Note: the PDK is modified. The flow below ran on ASAP7 with modified .lib files, in which the cells' delays, pin capacitances and power were randomly rescaled. The results are therefore not those of the original ASAP7. The other PDK files (.lef, .gds, wire RC) are unchanged.

`config.mk`:
```
export PLATFORM = asap7
export DESIGN_NAME = seq_multiplier
export DESIGN_NICKNAME = d
export VERILOG_FILES = /design/src/rtl/seq_multiplier.sv
export SDC_FILE = /design/constraint.sdc
export NUM_CORES = 1
export LEC_CHECK = 0
export ABC_CLOCK_PERIOD_IN_PS = 1440
export BC_NLDM_LIB_FILES = /design/modified/asap7sc7p5t_AO_RVT_FF_nldm_211120.lib /design/modified/asap7sc7p5t_INVBUF_RVT_FF_nldm_220122.lib /design/modified/asap7sc7p5t_OA_RVT_FF_nldm_211120.lib /design/modified/asap7sc7p5t_SIMPLE_RVT_FF_nldm_211120.lib /design/modified/asap7sc7p5t_SEQ_RVT_FF_nldm_220123.lib
export BUFFER_PORTS_ARGS = -buffer_cell BUFx2_ASAP7_75t_R
export CORE_MARGIN = 1
export CORE_UTILIZATION = 60
export CORNER = BC
export DETAILED_ROUTE_END_ITERATION = 10
export HOLD_SLACK_MARGIN = 15.0
export PLACE_DENSITY = 0.81
export SLEW_MARGIN = 20
export SYNTH_ARGS = -nofsm -noshare
export SYNTH_HDL_FRONTEND = slang
export SYNTH_SLANG_ARGS = --single-unit
export TNS_END_PERCENT = 5
```
`constraint.sdc`:
```
# times in ps, capacitances in fF
create_clock -name clk -period 1440 [get_ports clk]
set_clock_uncertainty 10 [all_clocks]
set_input_delay 72 -clock clk [delete_from_list [all_inputs] [get_ports clk]]
set_output_delay 72 -clock clk [all_outputs]
set_load 1 [all_outputs]
```
`src/rtl/seq_multiplier.sv`:
```
`default_nettype none
// ============================================================================
//  Module   : seq_multiplier
//  Function : Unsigned shift-and-add multiplier. One multiplier bit is
//             consumed per enabled clock, so a product takes WIDTH cycles,
//             followed by a one-cycle done pulse.
//  Revision : 1.0 - initial release
// ============================================================================
module seq_multiplier #(
   parameter int WIDTH = 16
) (
   input  logic               clk,
   input  logic               rst,
   input  logic               e,
   input  logic               start,
   input  logic [WIDTH-1:0]   A,
   input  logic [WIDTH-1:0]   B,
   output logic [2*WIDTH-1:0] P,
   output logic               busy,
   output logic               done
);

   // Counter wide enough for 0..WIDTH so WIDTH=1 still gets a legal width
   localparam int CW = $clog2(WIDTH + 1);
   localparam logic [CW-1:0] C_LAST_ITER = CW'(WIDTH - 1);

   typedef enum logic [1:0] {
      IDLE = 2'd0,
      RUN  = 2'd1,
      DONE = 2'd2
   } state_t;

   state_t             state_q,  state_d;
   logic [2*WIDTH-1:0] mcand_q,  mcand_d;
   logic [WIDTH-1:0]   mplr_q,   mplr_d;
   logic [2*WIDTH-1:0] acc_q,    acc_d;
   logic [CW-1:0]      count_q,  count_d;
   logic [2*WIDTH-1:0] p_q,      p_d;
   logic               done_q,   done_d;

   // Partial sum for the current iteration; also the final product on the last one
   logic [2*WIDTH-1:0] w_acc_sum;
   assign w_acc_sum = acc_q + (mplr_q[0] ? mcand_q : '0);

   // Next-state and datapath: everything holds unless enable is high
   always_comb begin
      state_d = state_q;
      mcand_d = mcand_q;
      mplr_d  = mplr_q;
      acc_d   = acc_q;
      count_d = count_q;
      p_d     = p_q;
      done_d  = done_q;

      if (e) begin
         unique case (state_q)
            IDLE: begin
               done_d = 1'b0;
               if (start) begin
                  mcand_d = {{WIDTH{1'b0}}, A};
                  mplr_d  = B;
                  acc_d   = '0;
                  count_d = '0;
                  state_d = RUN;
               end
            end
            RUN: begin
               // start is deliberately not examined here: an operation in
               // flight cannot be restarted or disturbed
               acc_d   = w_acc_sum;
               mcand_d = mcand_q << 1;
               mplr_d  = mplr_q >> 1;
               count_d = count_q + 1'b1;
               if (count_q == C_LAST_ITER) begin
                  p_d     = w_acc_sum;
                  done_d  = 1'b1;
                  state_d = DONE;
               end
            end
            DONE: begin
               // A start seen here is dropped; a new one is taken from IDLE
               done_d  = 1'b0;
               state_d = IDLE;
            end
            default: begin
               done_d  = 1'b0;
               state_d = IDLE;
            end
         endcase
      end
   end

   // State register with asynchronous reset that also aborts any operation
   always_ff @(posedge clk or posedge rst) begin
      if (rst) begin
         state_q <= IDLE;
         mcand_q <= '0;
         mplr_q  <= '0;
         acc_q   <= '0;
         count_q <= '0;
         p_q     <= '0;
         done_q  <= 1'b0;
      end else begin
         state_q <= state_d;
         mcand_q <= mcand_d;
         mplr_q  <= mplr_d;
         acc_q   <= acc_d;
         count_q <= count_d;
         p_q     <= p_d;
         done_q  <= done_d;
      end
   end

   assign P    = p_q;
   assign busy = (state_q == RUN);
   assign done = done_q;

endmodule
`default_nettype wire
```
`asap7_excerpts/config.mk`:
```
# From asap7/config.mk (excerpt)
# The design's config.mk overrides what is set with ?=.
export DONT_USE_CELLS          = *x1p*_ASAP7* *xp*_ASAP7*
export DONT_USE_CELLS          += SDF* ICG*
export IO_PLACER_H             ?= M4
export IO_PLACER_V             ?= M5
export MIN_ROUTING_LAYER       ?= M2
export MIN_CLK_ROUTING_LAYER   ?= M4
export MAX_ROUTING_LAYER       ?= M7
```
`asap7_excerpts/tech.lef`:
```
# From asap7/lef/asap7_tech_1x_201209.lef (excerpt)
LAYER M2
  TYPE ROUTING ;
  DIRECTION HORIZONTAL ;
  WIDTH 0.018 ;
  PITCH 0.045 0.036 ;
END M2
LAYER M3
  TYPE ROUTING ;
  DIRECTION VERTICAL ;
  PITCH 0.036 ;
  WIDTH 0.018 ;
END M3
LAYER M4
  TYPE ROUTING ;
  DIRECTION HORIZONTAL ;
  PITCH 0.048 ;
  WIDTH 0.024 ;
END M4
LAYER M5
  TYPE ROUTING ;
  DIRECTION VERTICAL ;
  PITCH 0.048 ;
  WIDTH 0.024 ;
END M5
LAYER M6
  TYPE ROUTING ;
  DIRECTION HORIZONTAL ;
  PITCH 0.064 ;
  WIDTH 0.032 ;
END M6
LAYER M7
  TYPE ROUTING ;
  DIRECTION VERTICAL ;
  PITCH 0.064 ;
  WIDTH 0.032 ;
  TYPE ROUTING ;
  DIRECTION VERTICAL ;
END M7
# From asap7/lef/asap7sc7p5t_28_R_1x_220121a.lef (excerpt)
SITE asap7sc7p5t
  CLASS CORE ;
  SIZE 0.054 BY 0.270 ;
END asap7sc7p5t
```
`asap7_excerpts/setRC.tcl`:
```
# From asap7/setRC.tcl (excerpt)
# kohm/um and fF/um, for estimates until the routed wires are extracted.
set_layer_rc -layer M2 -resistance 4.62311E-02 -capacitance 1.84542E-01
set_layer_rc -layer M3 -resistance 3.63251E-02 -capacitance 1.53955E-01
set_layer_rc -layer M4 -resistance 2.03083E-02 -capacitance 1.89434E-01
set_layer_rc -layer M5 -resistance 1.93005E-02 -capacitance 1.71593E-01
set_layer_rc -layer M6 -resistance 1.18619E-02 -capacitance 1.76146E-01
set_layer_rc -layer M7 -resistance 1.25311E-02 -capacitance 1.47030E-01
set_wire_rc -signal -resistance 3.23151E-02 -capacitance 1.73323E-01
set_wire_rc -clock -resistance 5.13971E-02 -capacitance 1.44549E-01
```
`asap7_excerpts/modified/cells.lib`:
```
/* modified .lib: these are not the original PDK's values */
/* Excerpt of the modified library that the flow read. Cells: for some kinds of gate, the type with
   the most total area after synthesis of run 1. Some cells of the worst setup path after synthesis
   of run 1 are included. Some of that path's arcs have their delay table, with only the index
   points near the path's slews and loads. Where several tables fit an arc's edges, the slowest sets
   its delay; tables that set no delay on this path are left out. Further tables are examples, with
   their first few index points only. All files have the units and conditions of the first.
   Everything else is left out. */
/* /design/modified/asap7sc7p5t_AO_RVT_FF_nldm_211120.lib (modified) */
library (asap7sc7p5t_AO_RVT_FF_nldm_211120) {
  delay_model : table_lookup;
  capacitive_load_unit (1,ff);
  leakage_power_unit : "1pW";
  time_unit : "1ps";
  voltage_unit : "1V";
  input_threshold_pct_fall : 50;
  input_threshold_pct_rise : 50;
  nom_voltage : 0.77;
  output_threshold_pct_fall : 50;
  output_threshold_pct_rise : 50;
  slew_lower_threshold_pct_fall : 10;
  slew_lower_threshold_pct_rise : 10;
  slew_upper_threshold_pct_fall : 90;
  slew_upper_threshold_pct_rise : 90;
  lu_table_template (delay_template_7x7_x1) {
    variable_1 : input_net_transition;
    variable_2 : total_output_net_capacitance;
  }
  power_lut_template (power_template_7x7_x1) {
    variable_1 : input_transition_time;
    variable_2 : total_output_net_capacitance;
  }
  cell (AO21x1_ASAP7_75t_R) {
    area : 0.08748;
    leakage_power () {
      value : 188.635;
    }
    pin (Y) {
      direction : output;
      function : "(A1 * A2) + (B)";
      internal_power () {
        related_pin : "B";
        when : "(!A1 * !A2)";
        rise_power (power_template_7x7_x1) {
          index_1 ("5, 10");
          index_2 ("0.72, 1.44, 2.88");
          values ( \
            "0.174388, 0.182592, 0.189707", \
            "0.166015, 0.172766, 0.18013" \
          );
        }
      }
    }
    pin (A1) {
      direction : input;
      capacitance : 0.601408;
      rise_capacitance : 0.601408;
      fall_capacitance : 0.593249;
    }
    pin (A2) {
      direction : input;
      capacitance : 0.615148;
      rise_capacitance : 0.615148;
      fall_capacitance : 0.614981;
    }
    pin (B) {
      direction : input;
      capacitance : 0.615429;
      rise_capacitance : 0.608013;
      fall_capacitance : 0.615429;
    }
  }
  cell (AO32x1_ASAP7_75t_R) {
    area : 0.11664;
    pin (Y) {
      direction : output;
      function : "(A1 * A2 * A3) + (B1 * B2)";
      timing () {
        related_pin : "A3";
        timing_sense : positive_unate;
        timing_type : combinational;
        when : "(A1 * A2 * !B1 * !B2)";
        cell_rise (delay_template_7x7_x1) {
          index_1 ("5, 10, 20");
          index_2 ("0.72, 1.44");
          values ( \
            "17.4537, 20.0298", \
            "18.1941, 20.774", \
            "19.4553, 22.0321" \
          );
        }
      }
    }
    pin (A1) {
      direction : input;
      capacitance : 0.539255;
      rise_capacitance : 0.534502;
      fall_capacitance : 0.539255;
    }
    pin (A2) {
      direction : input;
      capacitance : 0.455645;
      rise_capacitance : 0.455645;
      fall_capacitance : 0.452396;
    }
    pin (A3) {
      direction : input;
      capacitance : 0.501925;
      rise_capacitance : 0.501925;
      fall_capacitance : 0.498417;
    }
    pin (B1) {
      direction : input;
      capacitance : 0.471332;
      rise_capacitance : 0.470604;
      fall_capacitance : 0.471332;
    }
    pin (B2) {
      direction : input;
      capacitance : 0.429796;
      rise_capacitance : 0.429796;
      fall_capacitance : 0.424816;
    }
  }
}
/* /design/modified/asap7sc7p5t_INVBUF_RVT_FF_nldm_220122.lib (modified) */
library (asap7sc7p5t_INVBUF_RVT_FF_nldm_211120) {
  lu_table_template (delay_template_7x7_x1) {
    variable_1 : input_net_transition;
    variable_2 : total_output_net_capacitance;
  }
  cell (BUFx12f_ASAP7_75t_R) {
    area : 0.26244;
    pin (Y) {
      direction : output;
      function : "A";
      timing () {
        related_pin : "A";
        timing_sense : positive_unate;
        timing_type : combinational;
        cell_fall (delay_template_7x7_x1) {
          index_1 ("10, 20, 40");
          index_2 ("5.76, 11.52, 23.04, 46.08");
          values ( \
            "14.2704, 16.0711, 19.0959, 24.4315", \
            "17.3706, 19.1852, 22.2279, 27.578", \
            "21.861, 23.7686, 26.912, 32.3554" \
          );
        }
      }
    }
    pin (A) {
      direction : input;
      capacitance : 2.62777;
      rise_capacitance : 2.62777;
      fall_capacitance : 2.62288;
    }
  }
  cell (BUFx2_ASAP7_75t_R) {
    area : 0.0729;
    leakage_power () {
      value : 115.682;
    }
    pin (Y) {
      direction : output;
      function : "A";
    }
    pin (A) {
      direction : input;
      capacitance : 0.582812;
      rise_capacitance : 0.582812;
      fall_capacitance : 0.582473;
    }
  }
  cell (INVx1_ASAP7_75t_R) {
    area : 0.04374;
    leakage_power () {
      value : 64.2539;
    }
    pin (Y) {
      direction : output;
      function : "!A";
      timing () {
        related_pin : "A";
        timing_sense : negative_unate;
        timing_type : combinational;
        cell_rise (delay_template_7x7_x1) {
          index_1 ("5, 10");
          index_2 ("0.72, 1.44, 2.88");
          values ( \
            "9.62687, 13.2874, 20.4552", \
            "12.3664, 16.4044, 23.5399" \
          );
        }
      }
    }
    pin (A) {
      direction : input;
      capacitance : 0.793111;
      rise_capacitance : 0.793066;
      fall_capacitance : 0.793111;
    }
  }
}
/* /design/modified/asap7sc7p5t_OA_RVT_FF_nldm_211120.lib (modified) */
library (asap7sc7p5t_OA_RVT_FF_nldm_211120) {
  lu_table_template (delay_template_7x7_x1) {
    variable_1 : input_net_transition;
    variable_2 : total_output_net_capacitance;
  }
  cell (OA211x2_ASAP7_75t_R) {
    area : 0.11664;
    leakage_power () {
      value : 213.148;
    }
    pin (Y) {
      direction : output;
      function : "(A1 * B * C) + (A2 * B * C)";
      timing () {
        related_pin : "A2";
        timing_sense : positive_unate;
        timing_type : combinational;
        cell_rise (delay_template_7x7_x1) {
          index_1 ("20, 40, 80, 160");
          index_2 ("1.44, 2.88");
          values ( \
            "27.9933, 31.4598", \
            "33.0765, 36.6305", \
            "39.7987, 43.3969", \
            "48.1334, 51.9047" \
          );
        }
      }
    }
    pin (A1) {
      direction : input;
      capacitance : 0.535754;
      rise_capacitance : 0.531273;
      fall_capacitance : 0.535754;
    }
    pin (A2) {
      direction : input;
      capacitance : 0.564715;
      rise_capacitance : 0.564366;
      fall_capacitance : 0.564715;
    }
    pin (B) {
      direction : input;
      capacitance : 0.432647;
      rise_capacitance : 0.432647;
      fall_capacitance : 0.425988;
    }
    pin (C) {
      direction : input;
      capacitance : 0.442788;
      rise_capacitance : 0.442788;
      fall_capacitance : 0.434751;
    }
  }
}
/* /design/modified/asap7sc7p5t_SIMPLE_RVT_FF_nldm_211120.lib (modified) */
library (asap7sc7p5t_SIMPLE_RVT_FF_nldm_250407) {
  lu_table_template (delay_template_7x7) {
    variable_1 : input_net_transition;
    variable_2 : total_output_net_capacitance;
  }
  power_lut_template (power_template_7x7) {
    variable_1 : input_transition_time;
    variable_2 : total_output_net_capacitance;
  }
  cell (AND2x2_ASAP7_75t_R) {
    area : 0.08748;
    cell_leakage_power : 137.084;
    leakage_power () {
      value : 137.084;
    }
    pin (Y) {
      direction : output;
      function : "(A * B)";
      internal_power () {
        related_pin : "B";
        rise_power (power_template_7x7) {
          index_1 ("5, 10, 20");
          index_2 ("1.44, 2.88");
          values ( \
            "0.617897, 0.638531", \
            "0.608554, 0.62659", \
            "0.596796, 0.607952" \
          );
        }
      }
    }
    pin (A) {
      direction : input;
      capacitance : 0.701253;
      rise_capacitance : 0.701253;
      fall_capacitance : 0.687253;
    }
    pin (B) {
      direction : input;
      capacitance : 0.715494;
      rise_capacitance : 0.714412;
      fall_capacitance : 0.715494;
    }
  }
  cell (AND4x1_ASAP7_75t_R) {
    area : 0.10206;
    pin (Y) {
      direction : output;
      function : "(A * B * C * D)";
      timing () {
        related_pin : "A";
        timing_sense : positive_unate;
        timing_type : combinational;
        cell_rise (delay_template_7x7) {
          index_1 ("10, 20, 40");
          index_2 ("1.44, 2.88");
          values ( \
            "32.537, 39.3492", \
            "36.1721, 42.9637", \
            "41.5841, 48.5727" \
          );
        }
      }
    }
    pin (A) {
      direction : input;
      capacitance : 0.815412;
      rise_capacitance : 0.813921;
      fall_capacitance : 0.815412;
    }
    pin (B) {
      direction : input;
      capacitance : 0.761185;
      rise_capacitance : 0.761185;
      fall_capacitance : 0.748112;
    }
    pin (C) {
      direction : input;
      capacitance : 0.759018;
      rise_capacitance : 0.759018;
      fall_capacitance : 0.744784;
    }
    pin (D) {
      direction : input;
      capacitance : 0.781269;
      rise_capacitance : 0.781269;
      fall_capacitance : 0.766132;
    }
  }
  cell (FAx1_ASAP7_75t_R) {
    area : 0.20412;
    pin (CON) {
      direction : output;
      function : "(!A * !B) + (!A * !CI) + (!B * !CI)";
      timing () {
        related_pin : "B";
        timing_sense : negative_unate;
        timing_type : combinational;
        when : "(!A * CI)";
        cell_rise (delay_template_7x7) {
          index_1 ("20, 40");
          index_2 ("1.44, 2.88");
          values ( \
            "30.5668, 40.5858", \
            "38.4054, 48.8284" \
          );
        }
      }
    }
    pin (SN) {
      direction : output;
      function : "(A * B * !CI) + (A * !B * CI) + (!A * B * CI) + (!A * !B * !CI)";
    }
    pin (A) {
      direction : input;
      capacitance : 2.34977;
      rise_capacitance : 2.34977;
      fall_capacitance : 2.34761;
    }
    pin (B) {
      direction : input;
      capacitance : 2.57828;
      rise_capacitance : 2.57452;
      fall_capacitance : 2.57828;
    }
    pin (CI) {
      direction : input;
      capacitance : 1.89898;
      rise_capacitance : 1.8964;
      fall_capacitance : 1.89898;
    }
  }
  cell (MAJx2_ASAP7_75t_R) {
    area : 0.13122;
    cell_leakage_power : 154.888;
    leakage_power () {
      value : 154.888;
    }
    pin (Y) {
      direction : output;
      function : "(A * B) + (A * C) + (B * C)";
    }
    pin (A) {
      direction : input;
      capacitance : 0.759102;
      rise_capacitance : 0.759102;
      fall_capacitance : 0.75875;
    }
    pin (B) {
      direction : input;
      capacitance : 1.4383;
      rise_capacitance : 1.4256;
      fall_capacitance : 1.4383;
    }
    pin (C) {
      direction : input;
      capacitance : 1.23862;
      rise_capacitance : 1.23569;
      fall_capacitance : 1.23862;
    }
  }
  cell (NAND2x1_ASAP7_75t_R) {
    area : 0.08748;
    cell_leakage_power : 129.25;
    leakage_power () {
      value : 129.25;
    }
    pin (Y) {
      direction : output;
      function : "(!A) + (!B)";
      timing () {
        related_pin : "A";
        timing_sense : negative_unate;
        timing_type : combinational;
        cell_rise (delay_template_7x7) {
          index_1 ("5, 10, 20");
          index_2 ("0.72, 1.44, 2.88");
          values ( \
            "7.98759, 10.0499, 14.0588", \
            "9.6758, 11.7504, 15.7866", \
            "12.6631, 15.1316, 19.3269" \
          );
        }
      }
    }
    pin (A) {
      direction : input;
      capacitance : 1.01424;
      rise_capacitance : 1.01424;
      fall_capacitance : 0.982591;
    }
    pin (B) {
      direction : input;
      capacitance : 1.01572;
      rise_capacitance : 1.0142;
      fall_capacitance : 1.01572;
    }
  }
  cell (NOR2x1_ASAP7_75t_R) {
    area : 0.08748;
    cell_leakage_power : 117.893;
    leakage_power () {
      value : 117.893;
    }
    pin (Y) {
      direction : output;
      function : "(!A * !B)";
      timing () {
        related_pin : "A";
        timing_sense : negative_unate;
        timing_type : combinational;
        cell_rise (delay_template_7x7) {
          index_1 ("5, 10");
          index_2 ("0.72, 1.44, 2.88");
          values ( \
            "9.88478, 12.6369, 18.0196", \
            "11.6603, 14.5002, 19.9099" \
          );
        }
      }
    }
    pin (A) {
      direction : input;
      capacitance : 1.04586;
      rise_capacitance : 1.01064;
      fall_capacitance : 1.04586;
    }
    pin (B) {
      direction : input;
      capacitance : 1.06002;
      rise_capacitance : 1.06002;
      fall_capacitance : 1.05814;
    }
  }
  cell (OR3x1_ASAP7_75t_R) {
    area : 0.08748;
    cell_leakage_power : 130.324;
    leakage_power () {
      value : 130.324;
    }
    pin (Y) {
      direction : output;
      function : "(A) + (B) + (C)";
      timing () {
        related_pin : "C";
        timing_sense : positive_unate;
        timing_type : combinational;
        cell_fall (delay_template_7x7) {
          index_1 ("20, 40, 80");
          index_2 ("2.88, 5.76, 11.52");
          values ( \
            "30.8987, 38.7352, 53.2449", \
            "33.8226, 41.7698, 56.3349", \
            "38.2953, 46.4142, 61.1108" \
          );
        }
      }
    }
    pin (A) {
      direction : input;
      capacitance : 0.692917;
      rise_capacitance : 0.692917;
      fall_capacitance : 0.691615;
    }
    pin (B) {
      direction : input;
      capacitance : 0.649978;
      rise_capacitance : 0.637548;
      fall_capacitance : 0.649978;
    }
    pin (C) {
      direction : input;
      capacitance : 0.685044;
      rise_capacitance : 0.671153;
      fall_capacitance : 0.685044;
    }
  }
  cell (TIEHIx1_ASAP7_75t_R) {
    area : 0.04374;
    cell_leakage_power : 1.13295;
    leakage_power () {
      value : 1.13295;
    }
    pin (H) {
      direction : output;
      function : "1";
    }
  }
  cell (XNOR2x2_ASAP7_75t_R) {
    area : 0.16038;
    cell_leakage_power : 319.536;
    leakage_power () {
      value : 319.536;
    }
    pin (Y) {
      direction : output;
      function : "(A * B) + (!A * !B)";
      timing () {
        related_pin : "A";
        timing_sense : non_unate;
        timing_type : combinational;
        cell_rise (delay_template_7x7) {
          index_1 ("5, 10");
          index_2 ("1.44, 2.88, 5.76");
          values ( \
            "36.0794, 40.0247, 47.1079", \
            "38.0898, 42.0445, 49.1205" \
          );
        }
      }
    }
    pin (A) {
      direction : input;
      capacitance : 1.10388;
      rise_capacitance : 1.09735;
      fall_capacitance : 1.10388;
    }
    pin (B) {
      direction : input;
      capacitance : 1.03463;
      rise_capacitance : 1.03463;
      fall_capacitance : 0.936581;
    }
  }
}
/* /design/modified/asap7sc7p5t_SEQ_RVT_FF_nldm_220123.lib (modified) */
library (asap7sc7p5t_SEQ_RVT_FF_nldm_220123) {
  lu_table_template (delay_template_7x7) {
    variable_1 : input_net_transition;
    variable_2 : total_output_net_capacitance;
  }
  power_lut_template (passive_power_template_7x1) {
    variable_1 : input_transition_time;
  }
  cell (DFFASRHQNx1_ASAP7_75t_R) {
    area : 0.37908;
    leakage_power () {
      value : 293.633;
    }
    pin (QN) {
      direction : output;
      function : "IQN";
      timing () {
        related_pin : "CLK";
        timing_sense : non_unate;
        timing_type : rising_edge;
        cell_fall (delay_template_7x7) {
          index_1 ("5, 10");
          index_2 ("0.72, 1.44");
          values ( \
            "56.6097, 62.6831", \
            "58.9846, 65.0657" \
          );
        }
      }
    }
    pin (CLK) {
      direction : input;
      capacitance : 0.553467;
      rise_capacitance : 0.553467;
      fall_capacitance : 0.553254;
      internal_power () {
        when : "(!D * !RESETN * !SETN * !QN)";
        rise_power (passive_power_template_7x1) {
          index_1 ("5, 10, 20");
          values ( \
            "0.46161, 0.454931, 0.448461" \
          );
        }
      }
    }
    pin (D) {
      direction : input;
      capacitance : 0.685772;
      rise_capacitance : 0.685772;
      fall_capacitance : 0.682562;
    }
    pin (RESETN) {
      direction : input;
      capacitance : 0.8832;
      rise_capacitance : 0.8832;
      fall_capacitance : 0.880333;
    }
    pin (SETN) {
      direction : input;
      capacitance : 1.28091;
      rise_capacitance : 1.27832;
      fall_capacitance : 1.28091;
    }
    ff (IQN,IQNN) {
      clear : "!SETN";
      clocked_on : "CLK";
      next_state : "!D";
      preset : "!RESETN";
    }
  }
}
```
The following results are with the modified .lib, not the original.
## The excerpt's cells in the synthesized netlist of run 1

Cells by type:

| cell type | number | area of all instances (um2) |
|---|---|---|
| DFFASRHQNx1 | 120 | 45.490 |
| AO21x1 | 74 | 6.474 |
| AND2x2 | 72 | 6.299 |
| OA211x2 | 50 | 5.832 |
| BUFx2 | 76 | 5.540 |
| XNOR2x2 | 34 | 5.453 |
| NAND2x1 | 58 | 5.074 |
| NOR2x1 | 47 | 4.112 |
| INVx1 | 88 | 3.849 |
| AO32x1 | 24 | 2.799 |
| OR3x1 | 32 | 2.799 |
| MAJx2 | 11 | 1.443 |
| AND4x1 | 13 | 1.327 |
| BUFx12f | 2 | 0.525 |
| FAx1 | 1 | 0.204 |
| TIEHIx1 | 1 | 0.044 |
| other types (31) | 299 | 39.366 |
| all cells | 1,002 | 136.629 |

## Worst setup path after synthesis of run 1, arc by arc

Ideal clock, no wire load.

| launch | value |
|---|---|
| path kind | register to register |
| clock arrival at the launching flip-flop | 0.0 ps |

Arc by arc:

| cell type | arc | transitions | input transition (ps) | fanout | load (fF) | arc delay (ps) | output arrival (ps) |
|---|---|---|---|---|---|---|---|
| DFFASRHQNx1 | CLK->QN | rise->fall | 0.0 | 1 | 1.34 | 59.5 | 59.5 |
| BUFx6f | A->Y | fall->fall | 28.5 | 5 | 7.14 | 21.3 | 80.8 |
| BUFx12f | A->Y | fall->fall | 10.5 | 10 | 14.30 | 16.9 | 97.7 |
| BUFx12f | A->Y | fall->fall | 11.1 | 10 | 9.97 | 15.9 | 113.6 |
| BUFx2 | A->Y | fall->fall | 8.9 | 10 | 8.00 | 24.1 | 137.7 |
| BUFx2 | A->Y | fall->fall | 23.3 | 10 | 8.82 | 29.5 | 167.3 |
| BUFx2 | A->Y | fall->fall | 25.6 | 10 | 9.16 | 30.6 | 197.8 |
| OR3x1 | C->Y | fall->fall | 26.5 | 2 | 3.32 | 33.1 | 230.9 |
| FAx1 | B->CON | fall->rise | 23.3 | 4 | 2.85 | 41.8 | 272.7 |
| OA211x2 | A2->Y | rise->rise | 69.3 | 1 | 0.69 | 36.1 | 308.8 |
| OR3x1 | A->Y | rise->rise | 11.4 | 4 | 2.91 | 18.8 | 327.6 |
| AO21x1 | A1->Y | rise->rise | 20.7 | 4 | 3.83 | 24.2 | 351.7 |
| AND3x1 | B->Y | rise->rise | 26.2 | 2 | 1.87 | 34.4 | 386.1 |
| AND4x1 | A->Y | rise->rise | 22.6 | 2 | 1.86 | 38.9 | 425.0 |
| OR3x1 | B->Y | rise->rise | 24.8 | 2 | 1.62 | 18.4 | 443.4 |
| AO32x1 | A3->Y | rise->rise | 13.1 | 1 | 0.69 | 18.5 | 461.9 |

| at the end point | value |
|---|---|
| arrival | 461.9 ps |
| required time | 1,406.8 ps |
| path slack | 944.9 ps |

The following results are with the modified .lib, not the original.
==> metrics.yaml, run 1 <==
cts:
  clk_latency_ps: 67
  clk_path_buf_depth: 2
  clock-sinks: 120
  clk_pin_slew_worst_paths_ps: 14
  cts-buffers-inserted: 17
  root_buffer: "BUFx4"
  cts_tree: "built"
  htree_levels: 4
placement:
  dp_hpwl_um: 1870
  dpl_worst_slack_ps: 730
  gp_congestion: 0.589
  port_buffers: 69
  postPlaceCellArea_um2: 144
  placed_cells_incl_taps: 1222
power:
  ir_drop_mv: 2.55
  power.density_nw_per_um2: 9270
  p_leak_nw: 147
  finalPower_mw: 1.39
final_layout:
  drive_gt1_share_pct: 32.8
  layout.cells.non_filler: 1258
  fin_nets: 1172
  final_area_um2: 150
  area_growth_pct: 9.85
  fin_util_pct: 67.3
  n_antenna_cell: 0
drt:
  drt-initial-drc-count: 264
  dr_total_vias: 9924
  wl_per_cell_um: 2.14
  ant_nets: 0
  dr.pass1.iters: 4
  viasPerCell: 7.89
  drcViolationCount: 0
  wl_um: 2690
setup_path:
  critPathLaunchType: "register"
  slowest_delay_ps: 130
  cp_cell_sequence: "INVx1 -> NAND2x2 -> INVx2 -> NAND2x1 -> NOR2x1 -> BUFx3 -> AND2x2 -> AOI221x1 -> OA211x2"
  reg2reg_setup_slack_ps: 714
  cp_slowest_cell: "NOR2x1"
  cp.required_ps: 1473
  crit_path_end_kind: "register"
  path_buf_inv: 3
  path_delay_family: "simple AND/OR/NAND/NOR gates"
  worst-setup-path-type: "reg -> reg"
  crit_fanout: 63
  crit_arrival_ps: 760
die:
  die_w_um: 17.1
  die_area_um2: 292
  die_h_um: 17.1
  start_util_pct: 61.3
  core_um2: 223
  pin_count: 70
  rows: 55
run_status:
  outcome: "complete, no violations"
global_routing:
  grt_pass1_vias: 8679
  grt_usage_pct: 11.4
  grt_max_degree: 121
  grt_overflow: 0
  grt_pass1_wl_um: 4290
sta:
  final_max_slew_viol_count: 0
  fin_crit_sh_pct: 50.5
  worst_slack_ps: 714
  fmax_mhz: 1380
  worst_slew_pin_slew_ps: 241
  setup_viol: 0
  rsz0062_at_grt: "no"
  worst_hold_slack_ps: 18.3
  hold_violations: 0
  final.setup.tns_ps: 0
  post-route-min-period_ps: 726
  slew_headroom_pct: 24.6
yosys:
  syn_avg_cell_area_um2: 0.136
  synth_cell_types: 47
  synth_area_um2: 137
  yosysSeqAreaShare_pct: 33.3
  yosysWarnings: 1
  ys_seq_elements: 120
  synth_cells: 1002
min_path:
  hp-class: "in -> reg"
run:
  cap_violations: 0
flip-flops by register name, summed over array words and instances (netlist names):
signal and flops:
P 32, mplr_q 16, count_q 5, done 1, mcand_q 32, state_q 2
acc_q 32
layer usage:
layer | vias up | routed length, µm | global-route usage, %
M1 | 3658 | - | -
M2 | 5587 | 988 | 27.7
M3 | 621 | 1350 | 22.6
M4 | 58 | 285 | 2.62
M5 | 0 | 67 | 2.91
M6 | 0 | 0 | 0
M7 | - | 0 | 0
placed cells by master, fill, tap and decap left out, types with 30 or more instances in the layout:
cell	count
AND2x2	72
AND3x1	30
AO21x1	73
AOI21x1	45
BUFx2	74
DFFASRHQNx1	120
INVx1	87
NAND2x1	58
NOR2x1	47
OA211x2	50
OR3x1	32
TIEHIx1	120
XNOR2x2	34
synthesized netlist by cell type, drive strengths merged:
cell         n  area (µm²)
NAND2       59        5.22
TIEHI        1      0.0437
OA222        3       0.525
AO32        25        2.93
AO31         6        1.40
OAI21       27        3.15
AND3        30        2.62
OA22         4       0.583
NOR2        52        4.84
OA211       50        5.83
AO21        74        6.47
BUF         84        6.71
XNOR2       37        5.98
AO221        5       0.729
AOI21       45        5.25
OR2         20        1.75
OAI22       20        2.92
OR3         32        2.80
AND5         2       0.233
XOR2        27        4.34
OR4          8       0.816
AOI211      11        1.92
AND4        13        1.33
OA21        20        2.04
AOI221       9        1.84
OA31         3       0.656
AO22        24        3.16
INV         89        3.91
NAND3        9        1.44
FA           1       0.204
MAJ         11        1.44
AND2        73        6.44
AO211        5        1.17
DFFASRHQN  120        45.5
NOR3         2       0.321
OR5          1       0.117
path summary, 6_finish.rpt:
check                                start  cells past startpoint     endpoint
worst max-delay path            state_q[0]                      9        P[29]
worst min-delay path                     e                      3   state_q[1]
worst max register to register  state_q[0]                      9        P[29]
worst min register to register   mplr_q[4]                      1    mplr_q[4]
max in group asynchronous              rst                      4  mcand_q[23]
min in group asynchronous              rst                      4   mplr_q[15]
cells by family after synthesis:
group,Yosys count,share of synthesized area (%)
AOI/OAI and AO/OA,331,29.7
and+or+nand+nor,301,20.4
buffers and inverters,173,7.77
DFF,120,33.3
xor gates and xnor gates,64,7.56
adders and majority gates,12,1.21
other,1,0.0320
layout make-up:
| cell class | instances | area [µm²] |
|---|---|---|
| clock buffers | 21 | 4.43 |
| clock inverters | 11 | 1.30 |
| fillers | 1173 | 72.8 |
| inverters | 89 | 3.95 |
| multi-input cells | 708 | 80.5 |
| flip-flops and latches | 120 | 45.5 |
| well taps | 110 | 3.21 |
| tie cells | 120 | 5.25 |
| repair buffers | 79 | 5.96 |
where the power goes:
| part | internal [mW] | switching [mW] |
|---|---|---|
| registers | 0.287 | 0.0941 |
| logic | 0.449 | 0.344 |
| clock network | 0.150 | 0.0675 |
| total | 0.886 | 0.505 |
worst min-delay path, cell delays in order:
cell     delay (ps)
BUFx2            10
BUFx2            19
OAI21x1          10
repair_timing:
item	in CTS	in global routing
setup endpoints to repair	0	0
gates resized for setup	0	0
setup buffers	0	0
hold buffers	3	1
endpoints found under the hold margin	3	1
Note: power is estimated with default switching activity, not from simulation.
==> inputs of run 2 (changes only) <==
ABC_CLOCK_PERIOD_IN_PS = 593   (was 1440)
CORE_UTILIZATION = 56   (was 60)
PLACE_DENSITY = 0.79   (was 0.81)
clock period = 593 ps   (was 1440 ps; I/O delays follow)
The following results are with the modified .lib, not the original.
==> run 2 against run 1 <==
Net effect: count of clock-buffer cells in the layout is 3 lower; utilization fell by 0.97 points; global-route usage increased by 0.26 points; design area grew 5.8%; flip-flop and latch count is the same; power grew 140%; non-clock buffer count grew 125; clock power rose by 110%; die area grew 6.3%; sequential share of layout area is 1.7 points lower; largest power group unchanged.
==> metrics.yaml, run 2 (synthesis gave the netlist of run 1 again) <==
power:
  power.density_nw_per_um2: 21400
  p_sw_share_pct: 36.9
  pwr-share-comb_pct: 59.5
  p_switching_mw: 1.25
  p_clk_share_pct: 13.3
  seqPwrFrac_pct: 27.2
  power.internal_mw: 2.14
  ir_drop_mv: 7.37
  p_leak_nw: 156
setup_path:
  cp_cell_sequence: "BUFx6f -> NOR2x1 -> XNOR2x2 -> AO32x1 -> NAND2x1 -> OR5x1 -> AND4x1 -> AND3x1 -> OR3x1"
  path_buf_inv: 1
  startpoint: "mplr_q[0]"
  cp_slowest_cell: "DFFASRHQNx1"
  reg2reg_setup_slack_ps: 112
  r2r_start: "mplr_q[0]"
  worst-setup-path-type: "reg -> reg"
  ff2ff_path_depth: 9
  worst-path-stages: 9
  crit_path_end: "acc_q[21]"
  crit_path_end_kind: "register"
  r2r_end: "acc_q[21]"
  critPathLaunchType: "register"
  crit_fanout: 53
  crit_arrival_ps: 514
  cp.required_ps: 626
  slowest_delay_ps: 80
  path_delay_family: "simple AND/OR/NAND/NOR gates"
global_routing:
  grt_usage_pct: 11.7
  grt_overflow: 0
  grt_max_degree: 68
  grt_pass1_wl_um: 4690
  grt_pass1_vias: 9515
final_layout:
  fin_nets: 1297
  area_growth_pct: 16.2
  drive_gt1_share_pct: 39.4
  layout_common_cells: "BUFx2 (193), DFFASRHQNx1 (120), TIEHIx1 (120)"
  n_antenna_cell: 0
  final_common_cell: "BUFx2"
sta:
  rsz0062_at_grt: "no"
  worst_hold_slack_ps: 16.7
  setup_viol: 0
  post-route-min-period_ps: 481
  hold_violations: 0
  final.setup.tns_ps: 0
  final_max_slew_viol_count: 0
  worst_slew_pin_slew_ps: 235
  slew_headroom_pct: 26.4
  fmax_mhz: 2080
  fin_crit_sh_pct: 81.1
die:
  die_area_um2: 310
  rows: 57
  pin_count: 70
  die_w_um: 17.6
  die_h_um: 17.6
  core_um2: 239
  start_util_pct: 57.1
placement:
  port_buffers: 69
  gp_congestion: 0.592
  dp_hpwl_um: 1960
drt:
  dr_total_vias: 10400
  m3_wirelength_um: 1520
  dr_wl_m4_um: 320
  wl_per_cell_um: 2.11
  ant_nets: 0
  top_layer: "M5"
  dr.pass1.iters: 4
  viasPerCell: 7.52
  drt-initial-drc-count: 241
  wl_m2_um: 1040
  wl_um: 2930
  drcViolationCount: 0
min_path:
  min_from: "A[9]"
  hp-class: "in -> reg"
cts:
  clk_pin_slew_worst_paths_ps: 14
  clk_path_buf_depth: 2
  clock-sinks: 120
  clk_latency_ps: 66
  cts-buffers-inserted: 17
  cts_tree: "built"
  htree_levels: 4
  postCtsSetupBuffers: 0
  root_buffer: "BUFx4"
run:
  cap_violations: 0
run_status:
  outcome: "complete, no violations"
==> run 2: cell count changes in the layout (fill, tap and decap cells not counted), sizes merged <==
cell	delta
BUF	+122
INV	+2
CKINVDC	+1
==> run 2: worst min-delay path by stage <==
| stage | end | slack (ps) | cells after the start |
|---|---|---|---|
| final | mcand_q[9] | 17 | 7 |
| after global routing | mcand_q[7] | 15 | 7 |
| after CTS | mplr_q[3] | 15 | 7 |
| after detailed placement | state_q[1] | 34 | 2 |
| after global placement | state_q[1] | 34 | 2 |
| after floorplan | mcand_q[0] | 30 | 2 |
==> run 2: worst min-delay path, cell delays in order <==
cell and delay (ps):
BUFx2 11, BUFx2 12, BUFx2 13, NAND2x1 7, BUFx2 13, OA211x2 20
AOI21x1 6
==> run 2: metal layers <==
layer / GRT usage, % / vias to the layer above
M7: 0 / -
M5: 1.88 / 0
M4: 3.50 / 67
M6: 0 / 0
M2: 27.1 / 5781
M3: 24.4 / 679
M1: - / 3908
==> run 2: power groups by stage <==
stage | Clock [mW] | Sequential [mW] | Combinational (mW)
after detailed placement | 0 | 0.931 | 1.92
final | 0.452 | 0.923 | 2.02
after global routing | 0.465 | 0.934 | 2.09
after floorplan | 0 | 0.813 | 1.90
after global placement | 0 | 0.928 | 1.91
after CTS | 0.454 | 0.921 | 2.00
==> run 2: stage by stage <==
stage	cell area (µm²)	utilization, %	setup slack (ps)	power [mW]	cells
global route	159	66.4	106	3.49	1387
CTS	159	66.3	128	3.38	1385
floorplan	142	-	97.9	2.71	1121
global placement	145	60.5	139	2.83	1232
detailed placement	145	60.5	136	2.85	1232
finish	159	66.4	112	3.40	1387
==> run 2: what timing repair did <==
item                      4_1_cts  5_1_grt
hold buffers                  121        2
resized for setup               0        0
hold endpoints to repair       92        2
==> run 2: cell type report <==
class | instances | area [µm²]
clock buffer | 18 | 3.44
fill | 1198 | 80.5
inverter | 89 | 3.95
multi-input combinational | 708 | 80.5
clock inverter | 14 | 1.71
timing repair buffer | 204 | 15.2
tie | 120 | 5.25
sequential | 120 | 45.5
tap | 114 | 3.32
